[src/rtl/des_pkg.sv]
// rtl/des_pkg.sv - DES key-schedule types, PC-1/PC-2 tables, shift schedule and half rotation
package des_pkg;

    typedef logic [27:0] des_half_t;
    typedef logic [47:0] des_subkey_t;

    typedef enum logic {
        PERM_PC1 = 1'b0,
        PERM_PC2 = 1'b1
    } perm_sel_e;

    localparam logic [1:0] SHIFT_SCHED [1:16] = '{
        2'd1, 2'd1, 2'd2, 2'd2, 2'd2, 2'd2, 2'd2, 2'd2,
        2'd1, 2'd2, 2'd2, 2'd2, 2'd2, 2'd2, 2'd2, 2'd1
    };

    // Source bit numbers are DES 1-based, MSB first.
    localparam int PC1_IDX [56] = '{
        57, 49, 41, 33, 25, 17,  9,  1, 58, 50, 42, 34, 26, 18,
        10,  2, 59, 51, 43, 35, 27, 19, 11,  3, 60, 52, 44, 36,
        63, 55, 47, 39, 31, 23, 15,  7, 62, 54, 46, 38, 30, 22,
        14,  6, 61, 53, 45, 37, 29, 21, 13,  5, 28, 20, 12,  4
    };

    localparam int PC2_IDX [48] = '{
        14, 17, 11, 24,  1,  5,  3, 28, 15,  6, 21, 10,
        23, 19, 12,  4, 26,  8, 16,  7, 27, 20, 13,  2,
        41, 52, 31, 37, 47, 55, 30, 40, 51, 45, 33, 48,
        44, 49, 39, 56, 34, 53, 46, 42, 50, 36, 29, 32
    };

    // A left rotation by n is done as a right rotation by 28-n of the doubled word.
    function automatic des_half_t rot_half(input des_half_t half,
                                           input logic [1:0] amount,
                                           input logic       dir_right);
        logic [55:0] dbl;
        logic [5:0]  sh;
        sh  = dir_right ? {4'd0, amount} : (6'd28 - {4'd0, amount});
        dbl = {half, half} >> sh;
        return dbl[27:0];
    endfunction

endpackage

[src/rtl/des_key_perm.sv]
// rtl/des_key_perm.sv - combinational DES PC-1 / PC-2 bit selection
module des_key_perm
    import des_pkg::*;
#(
    parameter int OUT_W = 56
) (
    input  logic [63:0]      din,
    input  perm_sel_e        sel,
    output logic [OUT_W-1:0] dout
);

    // PC-2 reads the 56-bit C||D word held in din[55:0].
    always_comb begin
        dout = '0;
        for (int i = 0; i < OUT_W; i++) begin
            if (sel == PERM_PC1) begin
                dout[OUT_W-1-i] = din[64-PC1_IDX[i]];
            end else if (i < 48) begin
                dout[OUT_W-1-i] = din[56-PC2_IDX[i]];
            end
        end
    end

endmodule

[src/rtl/des_key_sched_rev.sv]
// rtl/des_key_sched_rev.sv - iterative DES subkey generator, K16..K1 order; DES_KS_BIDIR_EN adds K1..K16
module des_key_sched_rev
    import des_pkg::*;
#(
    parameter int KEY_W  = 64,
    parameter int HALF_W = 28,
    parameter int SK_W   = 48
) (
    input  logic             clk,
    input  logic             rst_n,
    input  logic [KEY_W-1:0] key_in,
    input  logic             key_valid,
    output logic             key_ready,
    output logic [SK_W-1:0]  subkey,
    output logic [3:0]       sk_round,
    output logic             sk_last,
    output logic             sk_valid,
    input  logic             sk_ready
`ifdef DES_KS_BIDIR_EN
   ,input  logic             mode_enc
`endif
);

    typedef enum logic {
        ST_IDLE  = 1'b0,
        ST_ISSUE = 1'b1
    } state_e;

    state_e              state_q, state_d;
    logic [HALF_W-1:0]   c_q, c_d, d_q, d_d;
    logic [3:0]          cnt_q, cnt_d;
    logic                key_ready_q, key_ready_d;
    logic                sk_valid_q, sk_valid_d;
    logic                enc_q, enc_d;
    logic [55:0]         pc1_out;
    logic [SK_W-1:0]     pc2_out;
    logic [4:0]          sh_idx;
    logic                fire;

    des_key_perm #(.OUT_W(56)) u_pc1 (
        .din  (key_in),
        .sel  (PERM_PC1),
        .dout (pc1_out)
    );

    des_key_perm #(.OUT_W(SK_W)) u_pc2 (
        .din  ({8'd0, c_q, d_q}),
        .sel  (PERM_PC2),
        .dout (pc2_out)
    );

    always_comb begin
        state_d = state_q;
        c_d     = c_q;
        d_d     = d_q;
        cnt_d   = cnt_q;
`ifdef DES_KS_BIDIR_EN
        enc_d   = (state_q == ST_IDLE && key_valid) ? mode_enc : enc_q;
`else
        enc_d   = 1'b0;
`endif
        fire    = sk_valid_q && sk_ready;
        // Decrypt walks SHIFT backwards from 16, encrypt forwards from 2.
        sh_idx  = enc_q ? ({1'b0, cnt_q} + 5'd2) : (5'd16 - {1'b0, cnt_q});

        case (state_q)
            ST_IDLE: begin
                if (key_valid) begin
                    state_d = ST_ISSUE;
                    cnt_d   = 4'd0;
                    if (enc_d) begin
                        c_d = rot_half(pc1_out[55:28], SHIFT_SCHED[1], 1'b0);
                        d_d = rot_half(pc1_out[27:0],  SHIFT_SCHED[1], 1'b0);
                    end else begin
                        c_d = pc1_out[55:28];
                        d_d = pc1_out[27:0];
                    end
                end
            end
            ST_ISSUE: begin
                if (fire) begin
                    if (cnt_q == 4'd15) begin
                        state_d = ST_IDLE;
                    end else begin
                        cnt_d = cnt_q + 4'd1;
                        c_d   = rot_half(c_q, SHIFT_SCHED[sh_idx], !enc_q);
                        d_d   = rot_half(d_q, SHIFT_SCHED[sh_idx], !enc_q);
                    end
                end
            end
            default: state_d = ST_IDLE;
        endcase

        key_ready_d = (state_d == ST_IDLE);
        sk_valid_d  = (state_d == ST_ISSUE);
    end

    always_ff @(posedge clk or negedge rst_n) begin
        if (!rst_n) begin
            state_q     <= ST_IDLE;
            c_q         <= '0;
            d_q         <= '0;
            cnt_q       <= 4'd0;
            enc_q       <= 1'b0;
            key_ready_q <= 1'b1;
            sk_valid_q  <= 1'b0;
        end else begin
            state_q     <= state_d;
            c_q         <= c_d;
            d_q         <= d_d;
            cnt_q       <= cnt_d;
            enc_q       <= enc_d;
            key_ready_q <= key_ready_d;
            sk_valid_q  <= sk_valid_d;
        end
    end

    assign key_ready = key_ready_q;
    assign sk_valid  = sk_valid_q;
    assign subkey    = pc2_out;
    assign sk_round  = cnt_q;
    assign sk_last   = sk_valid_q && (cnt_q == 4'd15);

endmodule

[config.mk]
export PLATFORM = asap7
export DESIGN_NAME = des_key_sched_rev
export DESIGN_NICKNAME = d
export VERILOG_FILES = /design/src/rtl/des_pkg.sv /design/src/rtl/des_key_perm.sv /design/src/rtl/des_key_sched_rev.sv
export SDC_FILE = /design/constraint.sdc
export NUM_CORES = 1
export LEC_CHECK = 0
export CAP_MARGIN = 20
export CORE_MARGIN = 1.2
export CORE_UTILIZATION = 50
export CORNER = TC
export CTS_BUF_LIST = BUFx8_ASAP7_75t_R
export CTS_CLUSTER_DIAMETER = 30
export DETAILED_ROUTE_END_ITERATION = 8
export DONT_BUFFER_PORTS = 1
export PLACE_DENSITY = 0.65
export SLEW_MARGIN = 30
export SYNTH_ARGS = -nofsm -noshare
export SYNTH_HDL_FRONTEND = slang
export SYNTH_HIERARCHICAL = 1
export SYNTH_MINIMUM_KEEP_SIZE = 0
export SYNTH_SLANG_ARGS = --single-unit
[constraint.sdc]
# times in ps, capacitances in fF
create_clock -name clk -period 440 [get_ports clk]
set_input_delay 110 -clock clk [delete_from_list [all_inputs] [get_ports clk]]
set_output_delay 110 -clock clk [all_outputs]
set_load 3 [all_outputs]
==> results of run 1 <==
[state kept, by name (all words and copies together), names as in the netlist]
name and count:
sk_valid 1, c_q 28, key_ready 1, d_q 28, sk_round 4
[critical path: cells and delay by family (launching register included)]
family                 cells  cell delay (ps)
AO/OA/AOI/OAI              1               24
buffers and inverters      1               42
flip-flops                 1               81
AND/OR/NAND/NOR            3              185
[placed cells by master (no fill, tap or decap)]
master	n
AO21x2	40
AO21x1	57
OA211x2	56
OR2x2	1
OR4x1	1
AND2x2	105
BUFx8	10
BUFx6f	2
BUFx3	4
AO31x2	1
AND4x2	1
AO221x1	1
AND5x1	1
AND3x2	1
NOR2x1	4
OR3x1	59
DFFASRHQNx1	62
AOI21x1	1
INVx2	5
INVx1	121
TIEHIx1	66
AND3x1	59
AOI211x1	57
TIELOx1	9
OA21x2	2
NOR2x2	1
[cell type report]
cell class,instances,area [µm²]
clock buffers,10,1.75
clock inverters,4,0.204
fillers,933,74.0
inverters,122,5.38
multi-input cells,448,46.8
flip-flops and latches,62,23.5
well taps,92,2.68
tie cells,75,3.28
repair buffers,6,0.642
[per-stage QoR]
stage / setup WS (ps) / power, mW / utilization (%) / area [µm²] / cells
finish: 61.7 / 1.28 / 53.2 / 84.2 / 819
global route: 52.5 / 1.33 / 53.2 / 84.2 / 819
CTS: 71.3 / 1.28 / 53.2 / 84.2 / 819
detailed placement: 70.3 / 1.13 / 52.0 / 82.3 / 805
global placement: 75.1 / 1.13 / 52.0 / 82.3 / 805
floorplan: 155 / 1.09 / - / 85.1 / 771
[report_power, final]
| part | total [mW] | switching (mW) | internal (mW) |
|---|---|---|---|
| Combinational | 0.729 | 0.381 | 0.348 |
| Clock | 0.142 | 0.0631 | 0.0787 |
| Sequential | 0.412 | 0.110 | 0.302 |
| Total | 1.28 | 0.554 | 0.729 |
[cell families (layout without fill, tap and decap cells)]
family          Yosys count  count (layout)  share of synthesized area (%)
simple gates            233             233                           25.1
compound gates          215             215                           32.1
buf+inv                 186             142                           14.1
flops                    62              62                           28.7
other cells               2              75                          0.107
[worst min path at each step]
stage | startpoint | endpoint | slack [ps]
finish | rst_n | sk_valid | 33
global route | rst_n | sk_valid | 30
CTS | rst_n | sk_valid | 32
detailed placement | c_q[22] | c_q[22] | 70
global placement | c_q[5] | c_q[5] | 70
floorplan | c_q[10] | c_q[10] | 66
[per-layer routing]
| layer | share of wire [%] | track usage [%] | vias to the layer above |
|---|---|---|---|
| M1 | - | - | 2341 |
| M2 | 35 | 24.3 | 3534 |
| M3 | 47 | 21.1 | 524 |
| M4 | 12 | 3.49 | 99 |
| M5 | 6.4 | 4.44 | 0 |
| M6 | 0 | 0 | 0 |
| M7 | 0 | 0 | - |
==> metrics.md, run 1 <==
| Metric | Value |
|---|---|
| Status | `completed` |
| Post-DR wirelength/cell | `~2.6 µm` |
| Synth warnings | `34` |
| First-pass GRT wire length | `3180 µm` |
| H-tree depth | `3` |
| Post-synth top area share | `28.7%` |
| I/O pin cnt | `approximately 120` |
| Layout Nets | `about 790` |
| WL M3 | `989 µm` |
| Final wirelength | `2100 µm` |
| CP arrival | `between 400 and 500 ps` |
| Ys flop type | `DFFASRHQNx1` |
| Number of setup violations in the final report | `0` |
| Antenna Nets Post-Route | `0` |
| Initial core utilization | `51.8%` |
| DIE AREA | `231 µm²` |
| Start point of the critical path | `sk_round[2]` |
| GPL Wtd Cong | `0.572` |
| DRC Markers | `0` |
| Clock-pin slew on the worst setup and hold paths | `between 10 and 15 ps` |
| Max-slew violations | `0` |
| Deepest clock path buffer count | `2` |
| Synth area leader | `DFFASRHQNx1` |
| Min Clock Period, post-route | `378 ps` |
| Skew final | `2.87 ps` |
| Period utilization | `86.0%` |
| Min-delay worst type | `input pin to async pin` |
| Post-synthesis register bit count | `just over 60` |
| GRT Overall Usage | `10.9%` |
| Worst path max stage delay | `approximately 99 ps` |
| CTS tree | `built` |
| # rows | `46` |
| Die Ht | `between 15 and 20 µm` |
| Post-synth ARST share | `100%` |
| Syn-to-layout area delta | `2.81%` |
| Routed length on M4 | `between 200 and 250 µm` |
| Root Buffer Master | `BUFx8` |
| Syn Std Cell Area | `roughly 80 µm²` |
| Vias | `~6500` |
| Worst-Skew Late Latency | `53 ps` |
| Unrepaired setup endpoints after global routing | `false` |
| First-pass DRT Iterations | `4` |
| PwrDens | `15200 nW/µm²` |
| Post-CTS setup buffer count | `0` |
| Hold Vio Cnt, Final | `0` |
| ANT cells | `0` |
| RR Startpoint | `sk_round[2]` |
| Worst path cell trace | `OR4x1 -> AND3x2 -> NOR2x2 -> BUFx6f -> AOI211x1` |
| Cell count after synthesis | `698` |
| Pin count of the biggest net entering global routing | `63` |
| Port Buffers | `0` |
| Clock Sinks | `62` |
| Slew headroom | `40.7%` |
| Setup crit end kind | `flip-flop` |
| Fmax | `2640 MHz` |
| Die width | `15.2 µm` |
| Post-synth top cells | `INVx1 (119), AND2x2 (105), DFFASRHQNx1 (62)` |
| Post-CTS Resized | `0` |
| M2 WL | `a little over 700 µm` |
| Fraction of layout cells with a size suffix above 1 | `roughly a third` |
| Initial drt markers | `191` |
| Setup_tns | `0 ps` |
| VDD IR max | `0.00428 V` |
| Number of global-route vias before repair | `5733` |
| Setup slack, reg-to-reg | `62 ps` |
| CP Data Required Time | `472 ps` |
| Max-cap violations | `0` |
| Startpoint types | `flip-flop` |
| # hold bufs at CTS | `0` |
| R2R depth | `5` |
| Top-count cell post-synth | `INVx1` |
| Total gr overflow | `0` |
| Synth top area cells | `DFFASRHQNx1 (29%), AOI211x1 (12%), AND2x2 (11%)` |
| Crit path max-delay cell type | `AND3x2` |
| Actual slew at the worst max-slew pin | `190 ps` |
| Sequential cell area fraction in the yosys report | `28.7%` |
| Placeable core area | `between 150 and 200 µm²` |
| Vias/cell | `7.93` |
| Worst-path fanout max | `a little under 60` |
| FF-to-FF End | `c_q[9]` |
| Post-Syn Area per Cell | `0.117 µm²` |
| Critical path class | `flip-flop to flip-flop` |
| DPL Wire Length | `1430 µm` |
| Setup crit end | `c_q[9]` |
| Leak | `56.5 nW` |
| Hold WS | `32.6 ps` |
| Unique masters post-synth | `28` |
| Cts bufs inserted | `9` |
Power figures use the tool's default switching activity.
==> inputs of run 2 (changes only) <==
ABC_AREA = 1   (was default)
==> metrics.md, run 2 <==
| Metric | Value |
|---|---|
| Die Ht | `17.9 µm (+18%)` |
| Total gr overflow | `0 (unchanged)` |
| Crit path max-delay cell type | `DFFASRHQNx1` |
| I/O pin cnt | `123 (unchanged)` |
| Top-count cell post-synth | `NAND2x1` |
| Leak | `83.1 nW (+47%)` |
| Die width | `17.9 µm (+18%)` |
| Largest family of logic cells by synthesized area | `simple AND/OR/NAND/NOR gates` |
| Placeable core area | `234 µm² (+48%)` |
| Slew headroom | `25.2% (-16 points)` |
| Layout Nets | `1016 (+28%)` |
| Worst-path fanout max | `56 (-3.4%)` |
| First-pass GRT wire length | `3760 µm (+19%)` |
| Vias/cell | `7.11 (-10%)` |
| Max-cap violations | `0 (unchanged)` |
| Post-synthesis adder-cell area fraction | `0% (unchanged)` |
| Max-slew violations | `0 (unchanged)` |
| H-tree depth | `3 (unchanged)` |
| Actual slew at the worst max-slew pin | `239 ps (+49.8 ps)` |
| # hold bufs at CTS | `0 (unchanged)` |
| Ys flop type | `DFFASRHQNx1` |
| Pint | `728 µW (-0.22%)` |
| DPL Wire Length | `1850 µm (+29%)` |
| Syn-to-layout area delta | `1.32%` |
| Hold Vio Cnt, Final | `0 (unchanged)` |
| Root Buffer Master | `BUFx8` |
| Clock group share of total power | `9.4% (-1.7 points)` |
| Initial core utilization | `51.4% (-0.34 points)` |
| Deepest clock path buffer count | `2 (unchanged)` |
| Number of global-route vias before repair | `6591 (+15%)` |
| Vias | `7567 (+16%)` |
| Final wirelength | `2480 µm (+18%)` |
| Filler Cells Inserted | `1292 (+38%)` |
| Status | `completed` |
| Setup_tns | `0 ps (unchanged)` |
| Most frequent cells in the layout | `NAND2x1 (216), NAND2x2 (138), OAI21x1 (116)` |
| Fraction of layout cells with a size suffix above 1 | `25.2% (-6.3 points)` |
| Pin count of the biggest net entering global routing | `63 (unchanged)` |
| Setup crit end kind | `flip-flop` |
| Fmax | `2980 MHz (+13%)` |
| PwrDens | `12800 nW/µm² (-16%)` |
| Worst path cell trace | `NAND2x1 -> INVx1 -> NAND2x1 -> BUFx6f -> NAND3x1 -> AOI21x1 -> OAI21x1` |
| Clock-pin slew on the worst setup and hold paths | `15 ps (about the same)` |
| CP dominant cell by count | `NAND2x1` |
| Sequential cell area fraction in the yosys report | `19.6% (-9.1 points)` |
| Unrepaired setup endpoints after global routing | `false` |
| Placed cell area | `119 µm² (+45%)` |
| ANT cells | `0 (unchanged)` |
| Syn Std Cell Area | `120 µm² (+47%)` |
| # rows | `56 (+22%)` |
| Unique masters post-synth | `25 (-11%)` |
| DRC Markers | `0 (unchanged)` |
| Area of the multi-input gates | `84.5 µm² (+80%)` |
| Synth top area cells | `DFFASRHQNx1 (20%), NAND2x2 (17%), NAND2x1 (16%)` |
| CP arrival | `371 ps (-40 ps)` |
| Port Buffers | `0 (unchanged)` |
| Critical path class | `flip-flop to flip-flop` |
| Post-Syn Area per Cell | `0.129 µm² (+10%)` |
| Min Clock Period, post-route | `336 ps (-42.3 ps)` |
| Min-delay worst type | `input pin to async pin` |
| Post-synth top cells | `NAND2x1 (216), NAND2x2 (138), OAI21x1 (116)` |
| Worst path max stage delay | `86 ps (-14 ps)` |
| Number of setup violations in the final report | `0 (unchanged)` |
| GPL Wtd Cong | `0.550 (-3.9%)` |
| CTS tree | `built` |
| Antenna Nets Post-Route | `0 (unchanged)` |
| Synth warnings | `34 (unchanged)` |
| Period utilization | `76.4% (-9.6 points)` |
| Commonest non-fill, non-tap cell in the layout | `NAND2x1` |
| Worst-Skew Late Latency | `54 ps (about the same)` |
| CP top delay family | `simple AND/OR/NAND/NOR gates` |
| Logic pwr share | `65.9% (+9.1 points)` |
| Post-CTS setup buffer count | `0 (unchanged)` |
| Clock Sinks | `62 (unchanged)` |
| Startpoint types | `flip-flop` |
| Post-CTS Resized | `0 (unchanged)` |
| DIE AREA | `320 µm² (+39%)` |
| Hold WS | `27.2 ps (-5.46 ps)` |
| Setup slack, reg-to-reg | `104 ps (+42 ps)` |
| Skew final | `3.02 ps (+0.156 ps)` |
| VDD IR max | `0.00713 V (+66%)` |
| CP Data Required Time | `475 ps (+3 ps)` |
| Cts bufs inserted | `9 (unchanged)` |
| Initial drt markers | `177 (-7.3%)` |
| Switch share | `53.5% (+10 points)` |
| Post-synth top area share | `19.6% (-9.1 points)` |
| Compound-cell area share of the yosys netlist | `17.2% (-15 points)` |
| Simple-gate share of the synthesized area | `53.0% (+28 points)` |
| Sw power | `836 µW (+51%)` |
| Layout Cell Area excl Fill | `122 µm² (+44%)` |
| First-pass DRT Iterations | `4 (unchanged)` |
| XOR/XNOR share of the synthesized area | `0.134% (+0.13 points)` |
| GRT Overall Usage | `9.35% (-1.5 points)` |
| Cell count after synthesis | `929 (+33%)` |
| Synth area leader | `DFFASRHQNx1` |
| Part of the power in registers | `24.8% (-7.3 points)` |
| Post-synthesis register bit count | `62 (unchanged)` |
| Number of buffers and inverters on the critical path | `2 (+1)` |
| Post-synth ARST share | `100% (unchanged)` |
| Post-DR wirelength/cell | `2.33 µm (-9.1%)` |
| Reg area | `23.5 µm² (unchanged)` |
-- run 2: final timing paths --
path                        startpoint           to  cells after the start
max in group asynchronous        rst_n      d_q[23]                      0
min reg2reg                     d_q[4]       d_q[3]                      3
max                        sk_round[2]       d_q[7]                      7
max reg2reg                sk_round[2]       d_q[7]                      7
min                              rst_n    key_ready                      0
min in group clk              sk_ready  sk_round[0]                      2
-- run 2: cell type report --
class,instances,share of cell area [%]
clock inverter,7,0.395
clock buffer,9,1.29
tap,112,2.68
inverter,67,2.50
timing repair buffer,13,1.70
sequential,62,19.3
multi-input combinational,720,69.4
tie,75,2.70
-- run 2: cells by family (layout without fill, tap and decap cells) --
| kind of cell | Yosys count | after routing |
|---|---|---|
| xor gates and xnor gates | 1 | 1 |
| buffers and inverters | 145 | 96 |
| AOI/OAI and AO/OA | 177 | 177 |
| and+or+nand+nor | 542 | 542 |
| other | 2 | 75 |
| DFF | 62 | 62 |
-- run 2: layer usage --
layer	GRT usage, %	routed length, µm	up-vias
M1	-	-	2899
M2	24.0	1030	4167
M3	16.1	1090	446
M4	3.74	298	55
M5	2.27	63	0
M6	0	0	0
M7	0	0	-
-- run 2: power groups by stage --
stage | Clock (mW) | Combinational, mW | Sequential, mW
after floorplan | 0 | 0.968 | 0.376
after detailed placement | 0 | 1.02 | 0.392
final | 0.147 | 1.03 | 0.387
after global placement | 0 | 1.01 | 0.390
after global routing | 0.153 | 1.08 | 0.394
after CTS | 0.146 | 1.02 | 0.387
-- run 2: through the flow --
stage	worst slack [ps]	power, mW	cells	util, %
after detailed placement	113	1.41	1047	51.0
after floorplan	159	1.34	1002	-
final	104	1.56	1065	52.1
after global placement	114	1.40	1047	51.0
after global routing	99.3	1.63	1065	52.1
after CTS	107	1.55	1063	51.8
==> inputs of run 3 (changes only) <==
ABC_AREA = 0   (was 1)
PLACE_DENSITY = 0.67   (was 0.65)
clock period = 270 ps   (was 440 ps; I/O delays follow)
==> metrics.md, run 3 (synthesized netlist as in run 1, its figures left out) <==
| Metric | Value |
|---|---|
| First-pass DRT Iterations | `4 (unchanged)` |
| Commonest non-fill, non-tap cell in the layout | `INVx1` |
| Post-DR wirelength/cell | `2.50 µm (+7.4%)` |
| Reg area | `23.5 µm² (unchanged)` |
| Slew headroom | `59.3% (+34 points)` |
| CP arrival | `300 ps (-71 ps)` |
| Initial core utilization | `51.8% (+0.34 points)` |
| Actual slew at the worst max-slew pin | `130 ps (-109 ps)` |
| Initial drt markers | `182 (+2.8%)` |
| Placed cell area | `83.9 µm² (-29%)` |
| First-pass GRT wire length | `3240 µm (-14%)` |
| Layout Nets | `840 (-17%)` |
| Fmax | `3680 MHz (+24%)` |
| Die width | `15.2 µm (-15%)` |
| VDD IR max | `0.00824 V (+16%)` |
| Number of global-route vias before repair | `6046 (-8.3%)` |
| Status | `complete, but fails checks` |
| I/O pin cnt | `123 (unchanged)` |
| Port Buffers | `0 (unchanged)` |
| GRT Overall Usage | `11.1% (+1.7 points)` |
| Min-delay worst type | `input pin to async pin` |
| Number of setup violations in the final report | `1 (+1)` |
| Area of the multi-input gates | `46.9 µm² (-44%)` |
| DPL Wire Length | `1500 µm (-19%)` |
| Syn-to-layout area delta | `9.91%` |
| DIE AREA | `231 µm² (-28%)` |
| DRC Markers | `0 (unchanged)` |
| Vias/cell | `7.81 (+10%)` |
| ANT cells | `0 (unchanged)` |
| Startpoint types | `flip-flop` |
| Cts bufs inserted | `9 (unchanged)` |
| PwrDens | `25900 nW/µm² (+100%)` |
| Most frequent cells in the layout | `INVx1 (120), AND2x2 (105), TIEHIx1 (66)` |
| Critical path class | `flip-flop to flip-flop` |
| Setup crit end kind | `flip-flop` |
| R2R depth | `6 (-1)` |
| Failing checks | `setup timing` |
| Hold Vio Cnt, Final | `0 (unchanged)` |
| Final wirelength | `2170 µm (-12%)` |
| Placeable core area | `158 µm² (-32%)` |
| Min Clock Period, post-route | `272 ps (-64.4 ps)` |
| Total gr overflow | `0 (unchanged)` |
| Die Ht | `15.2 µm (-15%)` |
| # rows | `46 (-18%)` |
| Worst-Skew Late Latency | `53 ps (about the same)` |
| CP Data Required Time | `298 ps (-176 ps)` |
| CTS tree | `built` |
| Fraction of layout cells with a size suffix above 1 | `36.5% (+11 points)` |
| DP Worst Slack | `-0.775 ps (-114 ps)` |
| Period utilization | `101% (+24 points)` |
| Pin count of the biggest net entering global routing | `63 (unchanged)` |
| Worst-path fanout max | `35 (-38%)` |
| Filler Cells Inserted | `913 (-29%)` |
| Unrepaired setup endpoints after global routing | `true` |
| GPL Wtd Cong | `0.601 (+9.3%)` |
| Clock Sinks | `62 (unchanged)` |
| Clock-pin slew on the worst setup and hold paths | `14 ps (-2 ps)` |
| Layout Cell Area excl Fill | `90.1 µm² (-26%)` |
| Leak | `65.1 nW (-22%)` |
| Final worst slack | `-1.58 ps (-106 ps)` |
| Antenna Nets Post-Route | `0 (unchanged)` |
| Max-cap violations | `0 (unchanged)` |
| Max-slew violations | `0 (unchanged)` |
| Root Buffer Master | `BUFx8` |
| Deepest clock path buffer count | `2 (unchanged)` |
| Vias | `6782 (-10%)` |
| H-tree depth | `3 (unchanged)` |
| Skew final | `3.17 ps (+0.143 ps)` |
==> run 3: metrics by stage <==
| step | cells | TNS [ps] | utilization, % | power, mW | hold slack [ps] |
|---|---|---|---|---|---|
| 2_1_floorplan | 771 | -490 | - | 1.78 | 40.8 |
| 3_3_place_gp | 819 | 0 | 53.0 | 1.88 | 48.4 |
| 3_5_place_dp | 819 | -3.81 | 53.0 | 1.90 | 48.5 |
| 4_1_cts | 843 | -1.79 | 55.1 | 2.20 | 25.8 |
| 5_1_grt | 868 | -29.0 | 56.9 | 2.41 | 18.8 |
| 6_report | 868 | -1.58 | 56.9 | 2.33 | 17.8 |
==> run 3: repair_timing <==
item | CTS | global route
endpoints found under the setup margin | 7 | 72
endpoints found under the hold margin | 62 | 0
pin swaps | 1 | 4
hold buffers | 1 | 0
gates cloned | 0 | 2
setup buffers | 8 | 23
==> run 3: report_power, final <==
part	total (mW)	switching (mW)	internal (mW)
registers	0.641	0.148	0.493
clock network	0.266	0.102	0.163
logic	1.43	0.706	0.720
==> run 3: critical path: stages (launching register included) <==
cell	delay, ps
DFFASRHQNx1	62
BUFx3	26
AND4x2	26
BUFx10	32
OR3x1	34
OA211x2	36
AOI211x1	20
==> run 3: final cells by class <==
type	instances	share of cell area (%)
tie cells	75	3.64
clock buffers	13	2.53
multi-input cells	448	52.1
flip-flops and latches	62	26.1
clock inverters	2	0.0971
well taps	92	2.98
repair buffers	54	6.54
inverters	122	5.99
==> run 3: path summary, 6_finish.rpt <==
path                              from        to  slack [ps]
max                        sk_round[2]   c_q[25]          -2
max in group asynchronous        rst_n    c_q[0]         206
max reg2reg                sk_round[2]   c_q[25]          -2
min reg2reg                    c_q[24]   c_q[24]          70
min in group clk             key_valid  sk_valid          32
min                              rst_n  sk_valid          18
==> run 3: routing by layer <==
metal / wire (µm) / share of wire, % / vias up / GRT usage, %
M5: 157 / 7.2 / 0 / 5.01
M1: - / - / 2438 / -
M4: 286 / 13 / 122 / 3.97
M7: 0 / 0 / - / 0
M2: 697 / 32 / 3654 / 23.6
M3: 1030 / 47 / 568 / 21.9
M6: 0 / 0 / 0 / 0
